--- src/rtl/instr_fetch_unit_if.sv ---
// Bus bundle between the instruction fetch unit, instruction memory,
// the redirect source and the instruction-register/decode consumer.
interface instr_fetch_unit_if #(
  parameter int ADDR_W = 32
);
  logic              mem_req;
  logic [ADDR_W-1:0] mem_addr;
  logic              mem_ack;
  logic [31:0]       mem_rdata;
  logic              redirect;
  logic [ADDR_W-1:0] redirect_pc;
  logic              instr_valid;
  logic [31:0]       instr_out;
  logic [ADDR_W-1:0] instr_pc;
  logic              instr_ready;
  logic              busy;

  // Fetch unit side: masters the memory bus and feeds the consumer.
  modport master (
    output mem_req, mem_addr, instr_valid, instr_out, instr_pc, busy,
    input  mem_ack, mem_rdata, redirect, redirect_pc, instr_ready
  );

  // Environment side: memory, redirect source and consumer.
  modport slave (
    input  mem_req, mem_addr, instr_valid, instr_out, instr_pc, busy,
    output mem_ack, mem_rdata, redirect, redirect_pc, instr_ready
  );
endinterface

--- src/rtl/instr_fetch_unit.sv ---
// Sequential instruction prefetcher: word reads into a small FIFO, PC-tagged
// output handshake, and redirects that may have to drain a pending read.
module instr_fetch_unit #(
  parameter int                ADDR_W   = 32,
  parameter logic [ADDR_W-1:0] RESET_PC = '0,
  parameter int                DEPTH    = 2
) (
  input  logic                clk,
  input  logic                reset_n,
  instr_fetch_unit_if.master  bus
);

  localparam int PTR_W = $clog2(DEPTH);
  localparam int CNT_W = PTR_W + 1;

  typedef enum logic {
    FETCH = 1'b0,
    KILL  = 1'b1
  } state_t;

  state_t            state_q, state_d;
  logic              run_q;
  logic [ADDR_W-1:0] fetch_pc;
  logic [ADDR_W-1:0] tgt_pc;
  logic [ADDR_W-1:0] redir_al;

  logic [PTR_W-1:0]  wr_ptr, rd_ptr;
  logic [CNT_W-1:0]  count;
  logic [31:0]       buf_instr [DEPTH];
  logic [ADDR_W-1:0] buf_pc    [DEPTH];
  logic [31:0]       hold_instr;
  logic [ADDR_W-1:0] hold_pc;

  logic              req;
  logic              busy_int;
  logic              xfer;
  logic              push;
  logic              pop;
  logic              not_full;
  logic              has_data;

  assign redir_al = bus.redirect_pc & ~ADDR_W'(3);
  assign not_full = (count < CNT_W'(DEPTH));
  assign has_data = (count != '0);
  assign xfer     = req && bus.mem_ack;

  // A redirect flushes the buffer, so it suppresses both push and pop that cycle.
  assign push = (state_q == FETCH) && xfer && !bus.redirect;
  assign pop  = has_data && bus.instr_ready && !bus.redirect;

  // ---------------------------------------------------------------------------
  // FSM: state register
  // ---------------------------------------------------------------------------
  always_ff @(posedge clk or negedge reset_n) begin
    if (!reset_n) begin
      state_q <= FETCH;
      run_q   <= 1'b0;
    end else begin
      state_q <= state_d;
      run_q   <= 1'b1;
    end
  end

  // FSM: next state
  always_comb begin
    state_d = state_q;
    unique case (state_q)
      FETCH: if (bus.redirect && req && !bus.mem_ack) state_d = KILL;
      KILL:  if (bus.mem_ack)                         state_d = FETCH;
      default: state_d = FETCH;
    endcase
  end

  // FSM: outputs. In KILL the abandoned request stays raised until acked.
  always_comb begin
    req      = 1'b0;
    busy_int = 1'b0;
    unique case (state_q)
      FETCH: req = run_q && not_full;
      KILL: begin
        req      = 1'b1;
        busy_int = 1'b1;
      end
      default: req = 1'b0;
    endcase
  end

  // ---------------------------------------------------------------------------
  // Fetch address: fetch_pc is only moved by an ack or a redirect, which keeps
  // a raised request stable; in KILL it still names the killed address.
  // ---------------------------------------------------------------------------
  always_ff @(posedge clk or negedge reset_n) begin
    if (!reset_n) begin
      fetch_pc <= RESET_PC;
      tgt_pc   <= '0;
    end else if (state_q == KILL) begin
      if (bus.redirect) tgt_pc <= redir_al;
      if (bus.mem_ack)  fetch_pc <= bus.redirect ? redir_al : tgt_pc;
    end else if (bus.redirect) begin
      if (req && !bus.mem_ack) tgt_pc   <= redir_al;
      else                     fetch_pc <= redir_al;
    end else if (xfer) begin
      fetch_pc <= fetch_pc + ADDR_W'(4);
    end
  end

  // ---------------------------------------------------------------------------
  // Prefetch buffer control
  // ---------------------------------------------------------------------------
  always_ff @(posedge clk or negedge reset_n) begin
    if (!reset_n) begin
      wr_ptr <= '0;
      rd_ptr <= '0;
      count  <= '0;
    end else if (bus.redirect) begin
      wr_ptr <= '0;
      rd_ptr <= '0;
      count  <= '0;
    end else begin
      if (push) wr_ptr <= wr_ptr + PTR_W'(1);
      if (pop)  rd_ptr <= rd_ptr + PTR_W'(1);
      unique case ({push, pop})
        2'b10:   count <= count + CNT_W'(1);
        2'b01:   count <= count - CNT_W'(1);
        default: count <= count;
      endcase
    end
  end

  // Buffer storage carries no reset; entries are only visible while counted.
  always_ff @(posedge clk) begin
    if (push) begin
      buf_instr[wr_ptr] <= bus.mem_rdata;
      buf_pc[wr_ptr]    <= fetch_pc;
    end
  end

  // Shadow of the displayed head so the outputs hold once the buffer empties.
  always_ff @(posedge clk or negedge reset_n) begin
    if (!reset_n) begin
      hold_instr <= '0;
      hold_pc    <= '0;
    end else if (has_data) begin
      hold_instr <= buf_instr[rd_ptr];
      hold_pc    <= buf_pc[rd_ptr];
    end
  end

  // ---------------------------------------------------------------------------
  // Port drive
  // ---------------------------------------------------------------------------
  assign bus.mem_req     = req;
  assign bus.mem_addr    = fetch_pc;
  assign bus.busy        = busy_int;
  assign bus.instr_valid = has_data;
  assign bus.instr_out   = has_data ? buf_instr[rd_ptr] : hold_instr;
  assign bus.instr_pc    = has_data ? buf_pc[rd_ptr]    : hold_pc;

endmodule

--- src/flat_wrapper.sv ---
// flat-port wrapper written by rule: the top's interface ports become plain ports
module instr_fetch_unit_flat 
#(
  parameter int                ADDR_W   = 32,
  parameter logic [ADDR_W-1:0] RESET_PC = '0,
  parameter int                DEPTH    = 2
)
  (clk, reset_n, bus_mem_req, bus_mem_addr, bus_instr_valid, bus_instr_out, bus_instr_pc, bus_busy, bus_mem_ack, bus_mem_rdata, bus_redirect, bus_redirect_pc, bus_instr_ready);
  instr_fetch_unit_if #(.ADDR_W(ADDR_W)) bus_i ();
  input  logic clk;
  input  logic reset_n;
  output wire logic [$bits(bus_i.mem_req)-1:0] bus_mem_req;
  output wire logic [$bits(bus_i.mem_addr)-1:0] bus_mem_addr;
  output wire logic [$bits(bus_i.instr_valid)-1:0] bus_instr_valid;
  output wire logic [$bits(bus_i.instr_out)-1:0] bus_instr_out;
  output wire logic [$bits(bus_i.instr_pc)-1:0] bus_instr_pc;
  output wire logic [$bits(bus_i.busy)-1:0] bus_busy;
  input wire logic [$bits(bus_i.mem_ack)-1:0] bus_mem_ack;
  input wire logic [$bits(bus_i.mem_rdata)-1:0] bus_mem_rdata;
  input wire logic [$bits(bus_i.redirect)-1:0] bus_redirect;
  input wire logic [$bits(bus_i.redirect_pc)-1:0] bus_redirect_pc;
  input wire logic [$bits(bus_i.instr_ready)-1:0] bus_instr_ready;
  assign bus_mem_req = bus_i.mem_req;
  assign bus_mem_addr = bus_i.mem_addr;
  assign bus_instr_valid = bus_i.instr_valid;
  assign bus_instr_out = bus_i.instr_out;
  assign bus_instr_pc = bus_i.instr_pc;
  assign bus_busy = bus_i.busy;
  assign bus_i.mem_ack = bus_mem_ack;
  assign bus_i.mem_rdata = bus_mem_rdata;
  assign bus_i.redirect = bus_redirect;
  assign bus_i.redirect_pc = bus_redirect_pc;
  assign bus_i.instr_ready = bus_instr_ready;
  instr_fetch_unit #(.ADDR_W(ADDR_W), .RESET_PC(RESET_PC), .DEPTH(DEPTH)) u_core (.clk(clk), .reset_n(reset_n), .bus(bus_i));
endmodule
--- config.mk ---
export PLATFORM = asap7
export DESIGN_NAME = instr_fetch_unit_flat
export DESIGN_NICKNAME = d
export VERILOG_FILES = /design/src/rtl/instr_fetch_unit_if.sv /design/src/rtl/instr_fetch_unit.sv /design/src/flat_wrapper.sv
export SDC_FILE = /design/constraint.sdc
export NUM_CORES = 1
export LEC_CHECK = 0
export ABC_AREA = 1
export BUFFER_PORTS_ARGS = -buffer_cell BUFx2_ASAP7_75t_R
export CORE_MARGIN = 1.5
export CORE_UTILIZATION = 25
export CORNER = TC
export CTS_BUF_LIST = BUFx16f_ASAP7_75t_R
export DETAILED_ROUTE_END_ITERATION = 8
export SYNTH_ARGS = -nofsm -noshare
export SYNTH_HDL_FRONTEND = slang
export SYNTH_SLANG_ARGS = --single-unit
--- constraint.sdc ---
# times in ps, capacitances in fF
create_clock -name clk -period 813 [get_ports clk]
set_input_delay 81.3 -clock clk [delete_from_list [all_inputs] [get_ports clk]]
set_output_delay 81.3 -clock clk [all_outputs]
set_load 1 [all_outputs]
==> flow_metrics.env, run 1 <==
export IMPL_tns_ps=0
export IMPL_io_pins=168
export IMPL_relSlewSlack_pct=16.5
export IMPL_wl_per_cell_um=2.55
export IMPL_synth_compound_area_share_pct=24.3
export IMPL_dpl_hpwl_mm=3.23
export IMPL_cts_resized=0
export IMPL_worstHoldPathType="in2reg"
export IMPL_antenna_cells=0
export IMPL_yosysTopAreaCellShare_pct=27.4
export IMPL_syn_area_per_cell_sq_um=0.141
export IMPL_slowest_delay_ps=83
export IMPL_clk_path_buf_depth=3
export IMPL_pwr_share_comb_pct=38.8
export IMPL_grt_pass1_vias=11500
export IMPL_final_nets=1619
export IMPL_htree_levels=1
export IMPL_maxCapViolCount=0
export IMPL_grtUsageTotal_pct=5.87
export IMPL_start_kind="register"
export IMPL_synthCells=1320
export IMPL_worstSetupPathType="reg2out"
export IMPL_ys_ff_latch=262
export IMPL_tightest_slew_ps=267
export IMPL_maxClockFrequency_mhz=1780
export IMPL_die_w_um=30.2
export IMPL_min_period_ps=563
export IMPL_routed_via_density=6.92
export IMPL_fill_cells=3312
export IMPL_p_int_mw=1.02
export IMPL_drt_iter0_markers=248
export IMPL_synth_comb_area_leader="compound AO/OA/AOI/OAI gates"
export IMPL_synthSimpleGateAreaFrac_pct=19.7
export IMPL_clkLatencyLatePin_ps=72
export IMPL_overflow=0
export IMPL_status="finished, final reports clean"
export IMPL_switchingPower_uw=557
export IMPL_firstDrtPassIters=4
export IMPL_ys_warn_count=1
export IMPL_seq_area_frac_synth_pct=47.5
export IMPL_routabilityCongestion=0.535
export IMPL_setup_violations_final=0
export IMPL_report_final_slew_viol_count=0
export IMPL_synth_xor_area_share_pct=0.173
export IMPL_cts_tree="done"
export IMPL_fp_coreArea_sq_um=735
export IMPL_cts_root_buf="BUFx16f"
export IMPL_crit_required_ps=732
export IMPL_area_growth_syn_to_layout_pct=13.7
export IMPL_cts_buffers=17
export IMPL_start_util_pct=25.3
export IMPL_crit_slowest_cell="BUFx3"
export IMPL_ant_nets=0
export IMPL_drive_gt1_share_pct=26.3
export IMPL_num_rows=100
export IMPL_worstHoldStart="bus_mem_rdata[0]"
export IMPL_layout_area_seq_sq_um=88.1
export IMPL_drt_wl_total_mm=4.62
export IMPL_final_hold_violation_count=0
export IMPL_fin_util_pct=28.7
export IMPL_synth_distinct_cells=33
export IMPL_multi_input_area_sq_um=82.1
export IMPL_netlist_top_cell_by_area="DFFASRHQNx1"
export IMPL_cp_max_fo=36
export IMPL_crit_top_cell="BUFx3"
export IMPL_fp_dieH_um=30.2
export IMPL_seq_power_share_pct=41.2
export IMPL_p_leak_nw=149
export IMPL_r2r_start="u_core.state_q$_DFF_PN0_"
export IMPL_power_density_nw_per_um2=7480
export IMPL_vias=12500
export IMPL_dieArea_sq_um=915
export IMPL_cp_cell_sequence="AND2x2 > BUFx3 > BUFx3 > AOI22x1 > BUFx2"
export IMPL_fin_skew_ps=7.25
export IMPL_crit_arrival_ps=482
export IMPL_power_frac_clock_pct=19.9
export IMPL_fin_crit_sh_pct=69.2
export IMPL_cts_setup_buffers=0
export IMPL_synth_area_sq_um=186
export IMPL_io_buffers=165
export IMPL_drt_drc_violations_left=0
export IMPL_clkTransAtPathRegs_ps=18
export IMPL_crit_path_start="u_core.count[0]$_DFFE_PN0P_"
export IMPL_synthAdderAreaFrac_pct=0
export IMPL_ir_worst_vdd_mv=3.02
export IMPL_grt_max_degree=71
export IMPL_switching_share_pct=35.3
export IMPL_grt_setup_unrepaired="no"
export IMPL_cts_hold_buf=0
export IMPL_cts_sinks=262
export IMPL_ys_top_cells_by_area="DFFASRHQNx1, DFFHQNx1, NAND2x1"
export IMPL_grt_pass1_wl_mm=6.91
export IMPL_cp_end_kind="primary output"
-- placed cells by master (no fill, tap or decap), types with 21 or more instances in the layout --
cell / instances
AOI22x1: 68
NAND2x1: 182
DFFHQNx1: 128
BUFx2: 164
TIEHIx1: 135
AO21x2: 21
AND3x1: 71
INVx1: 156
DFFASRHQNx1: 134
OA21x2: 138
AO21x1: 95
AOI21x1: 27
NOR2x1: 88
AND2x2: 30
-- power by group through the flow --
stage               sequential, mW  clock, mW  combinational (mW)
floorplan                    0.638          0               0.471
global placement             0.661          0               0.618
detailed placement           0.662          0               0.623
CTS                          0.653      0.321               0.627
global route                 0.658      0.333               0.654
finish                       0.651      0.315               0.613
-- critical path: cells and delay by family (launching register included) --
family	cells	cell delay [ps]
AOI/OAI and AO/OA	1	47
buffers and inverters	3	174
DFF	1	74
and+or+nand+nor	1	32
-- Yosys cell counts --
library cell and count:
NAND2x1 182, INVx1 154, OA21x2 138, DFFASRHQNx1 134
DFFHQNx1 128, AO21x1 95, NOR2x1 88, BUFx2 82
AND3x1 71, AOI22x1 68, AND2x2 30, AOI21x1 27
AO21x2 21, AO22x1 15, NAND3x1 15, OAI21x1 15
AOI221x1 14, BUFx3 14, NAND2x2 6, BUFx12f 4
OAI22x1 4, NOR2x2 2, OR3x1 2, XOR2x2 2
AND2x4 1, AO221x1 1, AO31x2 1, BUFx6f 1
INVx4 1, INVx8 1, NOR3x1 1, OR2x2 1
TIEHIx1 1
-- state kept, by name, indices dropped and copies added, names as in the netlist --
register / cells
u_core.buf_instr: 64
u_core.buf_pc: 64
u_core.bus.mem_addr: 32
u_core.count: 2
u_core.hold_instr: 32
u_core.hold_pc: 32
u_core.rd_ptr: 1
u_core.run_q: 1
u_core.state_q: 1
u_core.tgt_pc: 32
u_core.wr_ptr: 1
-- layout make-up --
type / count / share of cell area (%)
inverter: 156 / 3.31
clock inverter: 11 / 0.525
tap: 251 / 3.47
clock buffer: 19 / 2.89
multi-input combinational: 800 / 38.9
timing repair buffer: 178 / 6.36
sequential: 262 / 41.8
tie: 135 / 2.80
-- stage by stage --
stage / instance area [sq um] / std cells / power [mW] / setup slack, ps / hold WS (ps)
2_1_floorplan: 191 / 1454 / 1.11 / 511 / 56.5
3_3_place_gp: 204 / 1782 / 1.28 / 353 / 55.3
3_5_place_dp: 204 / 1782 / 1.29 / 348 / 55.6
4_1_cts: 211 / 1812 / 1.60 / 266 / 26.0
5_1_grt: 211 / 1812 / 1.65 / 236 / 27.2
6_report: 211 / 1812 / 1.58 / 250 / 31.4
-- worst paths after layout --
path	slack, ps	endpoint	cells after the start
min reg2reg	55	u_core.hold_instr[1]$_DFF_PN0_	1
min	31	u_core.buf_instr[1][0]$_DFFE_PP_	2
max	250	bus_instr_pc[8]	5
max reg2reg	369	u_core.buf_pc[0][18]$_DFFE_PP_	7
min in group asynchronous	34	u_core.tgt_pc[25]$_DFFE_PN0P_	1
max in group asynchronous	600	u_core.tgt_pc[8]$_DFFE_PN0P_	2
-- logic make-up (layout without fill, tap and decap cells) --
kind of cell           after synthesis  after routing
XOR/XNOR                             2              2
other                                1            135
AND/OR/NAND/NOR                    399            399
AO/OA/AOI/OAI                      399            399
buffers and inverters              257            364
flip-flops                         262            262
-- layer usage --
metal | track usage (%) | vias to the layer above | routed length, um
M5 | 1.13 | 0 | 137
M1 | - | 4642 | -
M2 | 14.1 | 7131 | 1900
M6 | 0 | 0 | 0
M3 | 11.5 | 655 | 2170
M4 | 1.97 | 111 | 416
M7 | 0 | - | 0
(Power assumes the default switching activity.)
==> inputs of run 2 (changes only) <==
- clock period: 813 -> 531 ps (I/O delays scaled with it)
==> flow_metrics.env, run 2 (synthesized netlist as in run 1, its figures left out) <==
export IMPL_tightest_slew_ps=291
export IMPL_grt_pass1_wl_mm=6.82
export IMPL_p_leak_nw=149
export IMPL_status="finished, final reports clean"
export IMPL_maxCapViolCount=0
export IMPL_start_util_pct=25.3
export IMPL_cts_sinks=262
export IMPL_slowest_delay_ps=73
export IMPL_grt_pass1_vias=11200
export IMPL_num_rows=100
export IMPL_io_buffers=165
export IMPL_fin_crit_sh_pct=87.2
export IMPL_cp_end_kind="primary output"
export IMPL_layout_area_seq_sq_um=88.1
export IMPL_fin_skew_ps=5.97
export IMPL_antenna_cells=0
export IMPL_maxClockFrequency_mhz=2160
export IMPL_whs_ps=4.98
export IMPL_drt_drc_violations_left=0
export IMPL_final_nets=1622
export IMPL_worstHoldPathType="in2reg"
export IMPL_final_cell_mix="NAND2x1, BUFx2, INVx1"
export IMPL_dpl_hpwl_mm=3.19
export IMPL_cts_tree="done"
export IMPL_grt_max_degree=88
export IMPL_wl_per_cell_um=2.53
export IMPL_final_hold_violation_count=0
export IMPL_clkLatencyLatePin_ps=71
export IMPL_crit_arrival_ps=410
export IMPL_relSlewSlack_pct=9.02
export IMPL_setup_violations_final=0
export IMPL_htree_levels=1
export IMPL_ant_nets=0
export IMPL_cp_max_fo=37
export IMPL_final_common_cell="NAND2x1"
export IMPL_routed_via_density=6.84
export IMPL_drt_iter0_markers=247
export IMPL_r2r_start="u_core.state_q$_DFF_PN0_"
export IMPL_fill_cells=3331
export IMPL_hold_path_endpoint="u_core.buf_instr[1][0]$_DFFE_PP_"
export IMPL_power_density_nw_per_um2=11400
export IMPL_multi_input_area_sq_um=82.1
export IMPL_firstDrtPassIters=4
export IMPL_area_growth_syn_to_layout_pct=13.9
export IMPL_dieArea_sq_um=915
export IMPL_clkTransAtPathRegs_ps=18
export IMPL_routabilityCongestion=0.524
export IMPL_cts_resized=0
export IMPL_vias=12400
export IMPL_largestRegisters="u_core.buf_instr (64), u_core.buf_pc (64)"
export IMPL_io_pins=168
export IMPL_start_kind="register"
export IMPL_grtUsageTotal_pct=5.83
export IMPL_worstSetupPathType="reg2out"
export IMPL_drive_gt1_share_pct=26.4
export IMPL_crit_required_ps=478
export IMPL_cts_root_buf="BUFx16f"
export IMPL_report_final_slew_viol_count=0
export IMPL_overflow=0
export IMPL_fp_coreArea_sq_um=735
export IMPL_worstHoldStart="bus_mem_rdata[0]"
export IMPL_ff2ff_path_depth=7
export IMPL_drt_wl_total_mm=4.59
export IMPL_min_period_ps=463
export IMPL_hold_depth=2
export IMPL_cp_cell_sequence="AND2x2 > INVx2 > BUFx6f > OA21x2 > AOI22x1 > BUFx2"
export IMPL_fp_dieH_um=30.2
export IMPL_reg2reg_slack_ps=120
export IMPL_tns_ps=0
export IMPL_crit_slowest_cell="DFFASRHQNx1"
export IMPL_ir_worst_vdd_mv=4.78
export IMPL_clk_path_buf_depth=3
export IMPL_design_power_total_mw=2.40
export IMPL_reg2reg_to="u_core.buf_instr[1][10]$_DFFE_PP_"
export IMPL_die_w_um=30.2
export IMPL_grt_setup_unrepaired="no"
export IMPL_cts_buffers=17
==> run 2: metrics by stage <==
step / utilization [%] / area [sq um] / setup WS, ps / instances
3_5_place_dp: 27.8 / 204 / 132 / 1784
5_1_grt: 28.8 / 211 / 46.7 / 1814
3_3_place_gp: 27.8 / 204 / 136 / 1784
4_1_cts: 28.8 / 211 / 63.9 / 1814
6_report: 28.8 / 211 / 68.2 / 1814
2_1_floorplan: - / 191 / 257 / 1454
==> run 2: power breakdown <==
part,leakage [nW],total (mW),internal [mW],switching [mW]
clock,10.0,0.465,0.242,0.223
combinational,86.4,0.937,0.431,0.506
sequential,52.4,0.998,0.876,0.121
==> run 2: worst max path at each step <==
stage / from / endpoint / slack, ps / depth (start not counted)
after floorplan: u_core.bus.mem_addr[2]$_DFFE_PN0P_ / u_core.bus.mem_addr[24]$_DFFE_PN0P_ / 257 / 8
after global placement: u_core.state_q$_DFF_PN0_ / u_core.tgt_pc[25]$_DFFE_PN0P_ / 136 / 6
after detailed placement: u_core.state_q$_DFF_PN0_ / u_core.tgt_pc[29]$_DFFE_PN0P_ / 132 / 6
after CTS: u_core.count[0]$_DFFE_PN0P_ / bus_instr_out[26] / 64 / 6
after global routing: u_core.count[0]$_DFFE_PN0P_ / bus_instr_out[26] / 47 / 6
final: u_core.count[0]$_DFFE_PN0P_ / bus_instr_out[18] / 68 / 6
==> run 2: final cells by class <==
cell class	count	share of cell area, %
timing repair buffer	181	6.61
clock buffer	18	2.73
tap	251	3.46
inverter	156	3.30
tie	135	2.79
sequential	262	41.7
clock inverter	11	0.579
multi-input combinational	800	38.8
==> run 2: timing repair <==
action / in CTS / in global routing
setup buffers: 0 / 0
endpoints found under the hold margin: 12 / 0
hold buffers: 1 / 0
==> run 2: layer usage <==
| layer | vias up | global-route usage, % | wire, um |
|---|---|---|---|
| M7 | - | 0 | 0 |
| M5 | 0 | 0.915 | 98 |
| M2 | 7080 | 13.8 | 1920 |
| M4 | 107 | 2.28 | 440 |
| M6 | 0 | 0 | 0 |
| M3 | 573 | 11.5 | 2140 |
| M1 | 4647 | - | - |
==> run 2: critical path: cells and delay by family, from the launching register on <==
| family | cells | cell delay (ps) |
|---|---|---|
| buf+inv | 3 | 122 |
| simple gates | 1 | 62 |
| compound gates | 2 | 55 |
| flops | 1 | 73 |
==> inputs of run 3 (changes only) <==
--- a/config.mk
+++ b/config.mk
@@ -13,4 +13,5 @@
 export CTS_BUF_LIST = BUFx16f_ASAP7_75t_R
 export DETAILED_ROUTE_END_ITERATION = 8
+export RECOVER_POWER = 25
 export SYNTH_ARGS = -nofsm -noshare
 export SYNTH_HDL_FRONTEND = slang
==> constraint.sdc (replaced) <==
# times in ps, capacitances in fF
create_clock -name clk -period 531 [get_ports clk]
set_input_delay 79.65 -clock clk [delete_from_list [all_inputs] [get_ports clk]]
set_output_delay 79.65 -clock clk [all_outputs]
set_load 0.5 [all_outputs]
==> flow_metrics.env, run 3 (synthesized netlist as in run 1, its figures left out) <==
export IMPL_dpl_hpwl_mm=3.24
export IMPL_drt_iter0_markers=244
export IMPL_io_pins=168
export IMPL_pwr_share_comb_pct=38.2
export IMPL_dpl_cell_area_sq_um=204
export IMPL_p_leak_nw=149
export IMPL_fin_crit_sh_pct=88.1
export IMPL_crit_end="bus_instr_out[7]"
export IMPL_cts_resized=0
export IMPL_layout_area_seq_sq_um=88.1
export IMPL_cts_hold_buf=0
export IMPL_crit_arrival_ps=388
export IMPL_io_buffers=165
export IMPL_num_rows=100
export IMPL_routabilityCongestion=0.527
export IMPL_maxClockFrequency_mhz=2140
export IMPL_multi_input_area_sq_um=82.1
export IMPL_worstHoldPathType="in2reg"
export IMPL_place_ws_ps=130
export IMPL_reg2reg_to="u_core.buf_instr[1][7]$_DFFE_PP_"
export IMPL_wl_per_cell_um=2.57
export IMPL_final_cell_mix="NAND2x1, BUFx2, INVx1"
export IMPL_crit_required_ps=451
export IMPL_vias=12500
export IMPL_p_int_mw=1.56
export IMPL_ant_nets=0
export IMPL_maxCapViolCount=0
export IMPL_tns_ps=0
export IMPL_clkLatencyLatePin_ps=75
export IMPL_dieArea_sq_um=915
export IMPL_final_common_cell="NAND2x1"
export IMPL_min_period_ps=468
export IMPL_seq_power_share_pct=41.8
export IMPL_cts_setup_buffers=0
export IMPL_relSlewSlack_pct=-0.748
export IMPL_fill_cells=3281
export IMPL_grt_pass1_wl_mm=6.94
export IMPL_drt_wl_total_mm=4.66
export IMPL_failed_checks="max-slew violations"
export IMPL_switchingPower_uw=826
export IMPL_cts_buffers=17
export IMPL_start_util_pct=25.3
export IMPL_clk_path_buf_depth=3
export IMPL_stdcell_count=1815
export IMPL_r2r_start="u_core.state_q$_DFF_PN0_"
export IMPL_status="finished with violations"
export IMPL_area_growth_syn_to_layout_pct=13.7
export IMPL_reg2reg_slack_ps=115
export IMPL_grt_setup_unrepaired="no"
export IMPL_ir_worst_vdd_mv=5.82
export IMPL_slowest_delay_ps=74
export IMPL_cp_end_kind="primary output"
export IMPL_crit_path_start="u_core.count[1]$_DFFE_PN0P_"
export IMPL_start_kind="register"
export IMPL_overflow=0
export IMPL_final_nets=1622
export IMPL_fp_dieH_um=30.2
export IMPL_htree_levels=1
export IMPL_tightest_slew_ps=322
export IMPL_die_w_um=30.2
export IMPL_crit_slowest_cell="DFFASRHQNx1"
export IMPL_fin_skew_ps=9.35
export IMPL_cts_tree="done"
export IMPL_routed_via_density=6.89
export IMPL_ff2ff_path_depth=7
export IMPL_report_final_slew_viol_count=12
export IMPL_switching_share_pct=34.6
export IMPL_power_frac_clock_pct=20.0
export IMPL_worstSetupPathType="reg2out"
export IMPL_dpl_cell_count=1785
export IMPL_firstDrtPassIters=4
export IMPL_cts_sinks=262
export IMPL_grt_max_degree=71
export IMPL_clkTransAtPathRegs_ps=17
export IMPL_drt_drc_violations_left=0
export IMPL_grt_pass1_vias=11400
export IMPL_cp_max_fo=41
export IMPL_fin_ws_ps=63.3
export IMPL_largestRegisters="u_core.buf_instr (64), u_core.buf_pc (64)"
export IMPL_final_hold_violation_count=0
export IMPL_cts_root_buf="BUFx16f"
export IMPL_power_density_nw_per_um2=11300
export IMPL_grtUsageTotal_pct=5.94
export IMPL_fin_area_sq_um=211
export IMPL_antenna_cells=0
export IMPL_cp_cell_sequence="AND2x2 > INVx2 > BUFx10 > OA21x2 > AOI22x1 > BUFx2"
export IMPL_setup_violations_final=0
export IMPL_drive_gt1_share_pct=26.4
export IMPL_fp_coreArea_sq_um=735
-- run 3: cell types whose count changed in the layout (fill, tap and decap cells not counted), sizes merged --
cell     delta
BUF         +1
CKINVDC     -2
INV         +2
-- run 3: critical path: cells and delay by family, from the launching register on --
family	cells	cell delay, ps
flip-flops	1	74
AND/OR/NAND/NOR	1	35
AO/OA/AOI/OAI	2	46
buffers and inverters	3	139
-- run 3: worst min path at each step --
stage                                    start                                 to  cells after the start
6_report                     bus_mem_rdata[25]  u_core.buf_instr[1][25]$_DFFE_PP_                      2
5_1_grt                      bus_mem_rdata[17]  u_core.buf_instr[1][17]$_DFFE_PP_                      2
4_1_cts                                reset_n      u_core.tgt_pc[28]$_DFFE_PN0P_                      1
3_5_place_dp    u_core.hold_instr[6]$_DFF_PN0_     u_core.hold_instr[6]$_DFF_PN0_                      1
3_3_place_gp   u_core.hold_instr[20]$_DFF_PN0_    u_core.hold_instr[20]$_DFF_PN0_                      1
2_1_floorplan  u_core.hold_instr[31]$_DFF_PN0_    u_core.hold_instr[31]$_DFF_PN0_                      1
-- run 3: final cells by class --
cell class,count,share of cell area (%)
sequential,262,41.8
multi-input combinational,800,38.9
timing repair buffer,181,6.51
tap,251,3.47
inverter,156,3.31
clock buffer,19,2.89
tie,135,2.80
clock inverter,11,0.380
-- run 3: power by group through the flow --
| stage | Sequential, mW | Clock, mW | Combinational, mW |
|---|---|---|---|
| after CTS | 0.999 | 0.488 | 0.932 |
| final | 0.997 | 0.479 | 0.913 |
| after global placement | 1.01 | 0 | 0.920 |
| after global routing | 1.01 | 0.503 | 0.977 |
| after floorplan | 0.977 | 0 | 0.694 |
| after detailed placement | 1.01 | 0 | 0.928 |
-- run 3: layer usage --
layer  track usage, %  wire [um]  vias to the layer above
M2               14.3       1950                     7124
M6                  0          0                        0
M7                  0          0                        -
M1                  -          -                     4648
M3               11.8       2190                      631
M5              0.808        104                        0
M4               2.04        415                      107
-- run 3: metrics by stage --
| stage | power [mW] | util [%] | hold slack [ps] |
|---|---|---|---|
| 2_1_floorplan | 1.67 | - | 54.5 |
| 3_3_place_gp | 1.93 | 27.8 | 55.3 |
| 3_5_place_dp | 1.94 | 27.8 | 55.4 |
| 4_1_cts | 2.42 | 28.7 | 23.1 |
| 5_1_grt | 2.49 | 28.7 | 28.3 |
| 6_report | 2.39 | 28.7 | 32.0 |
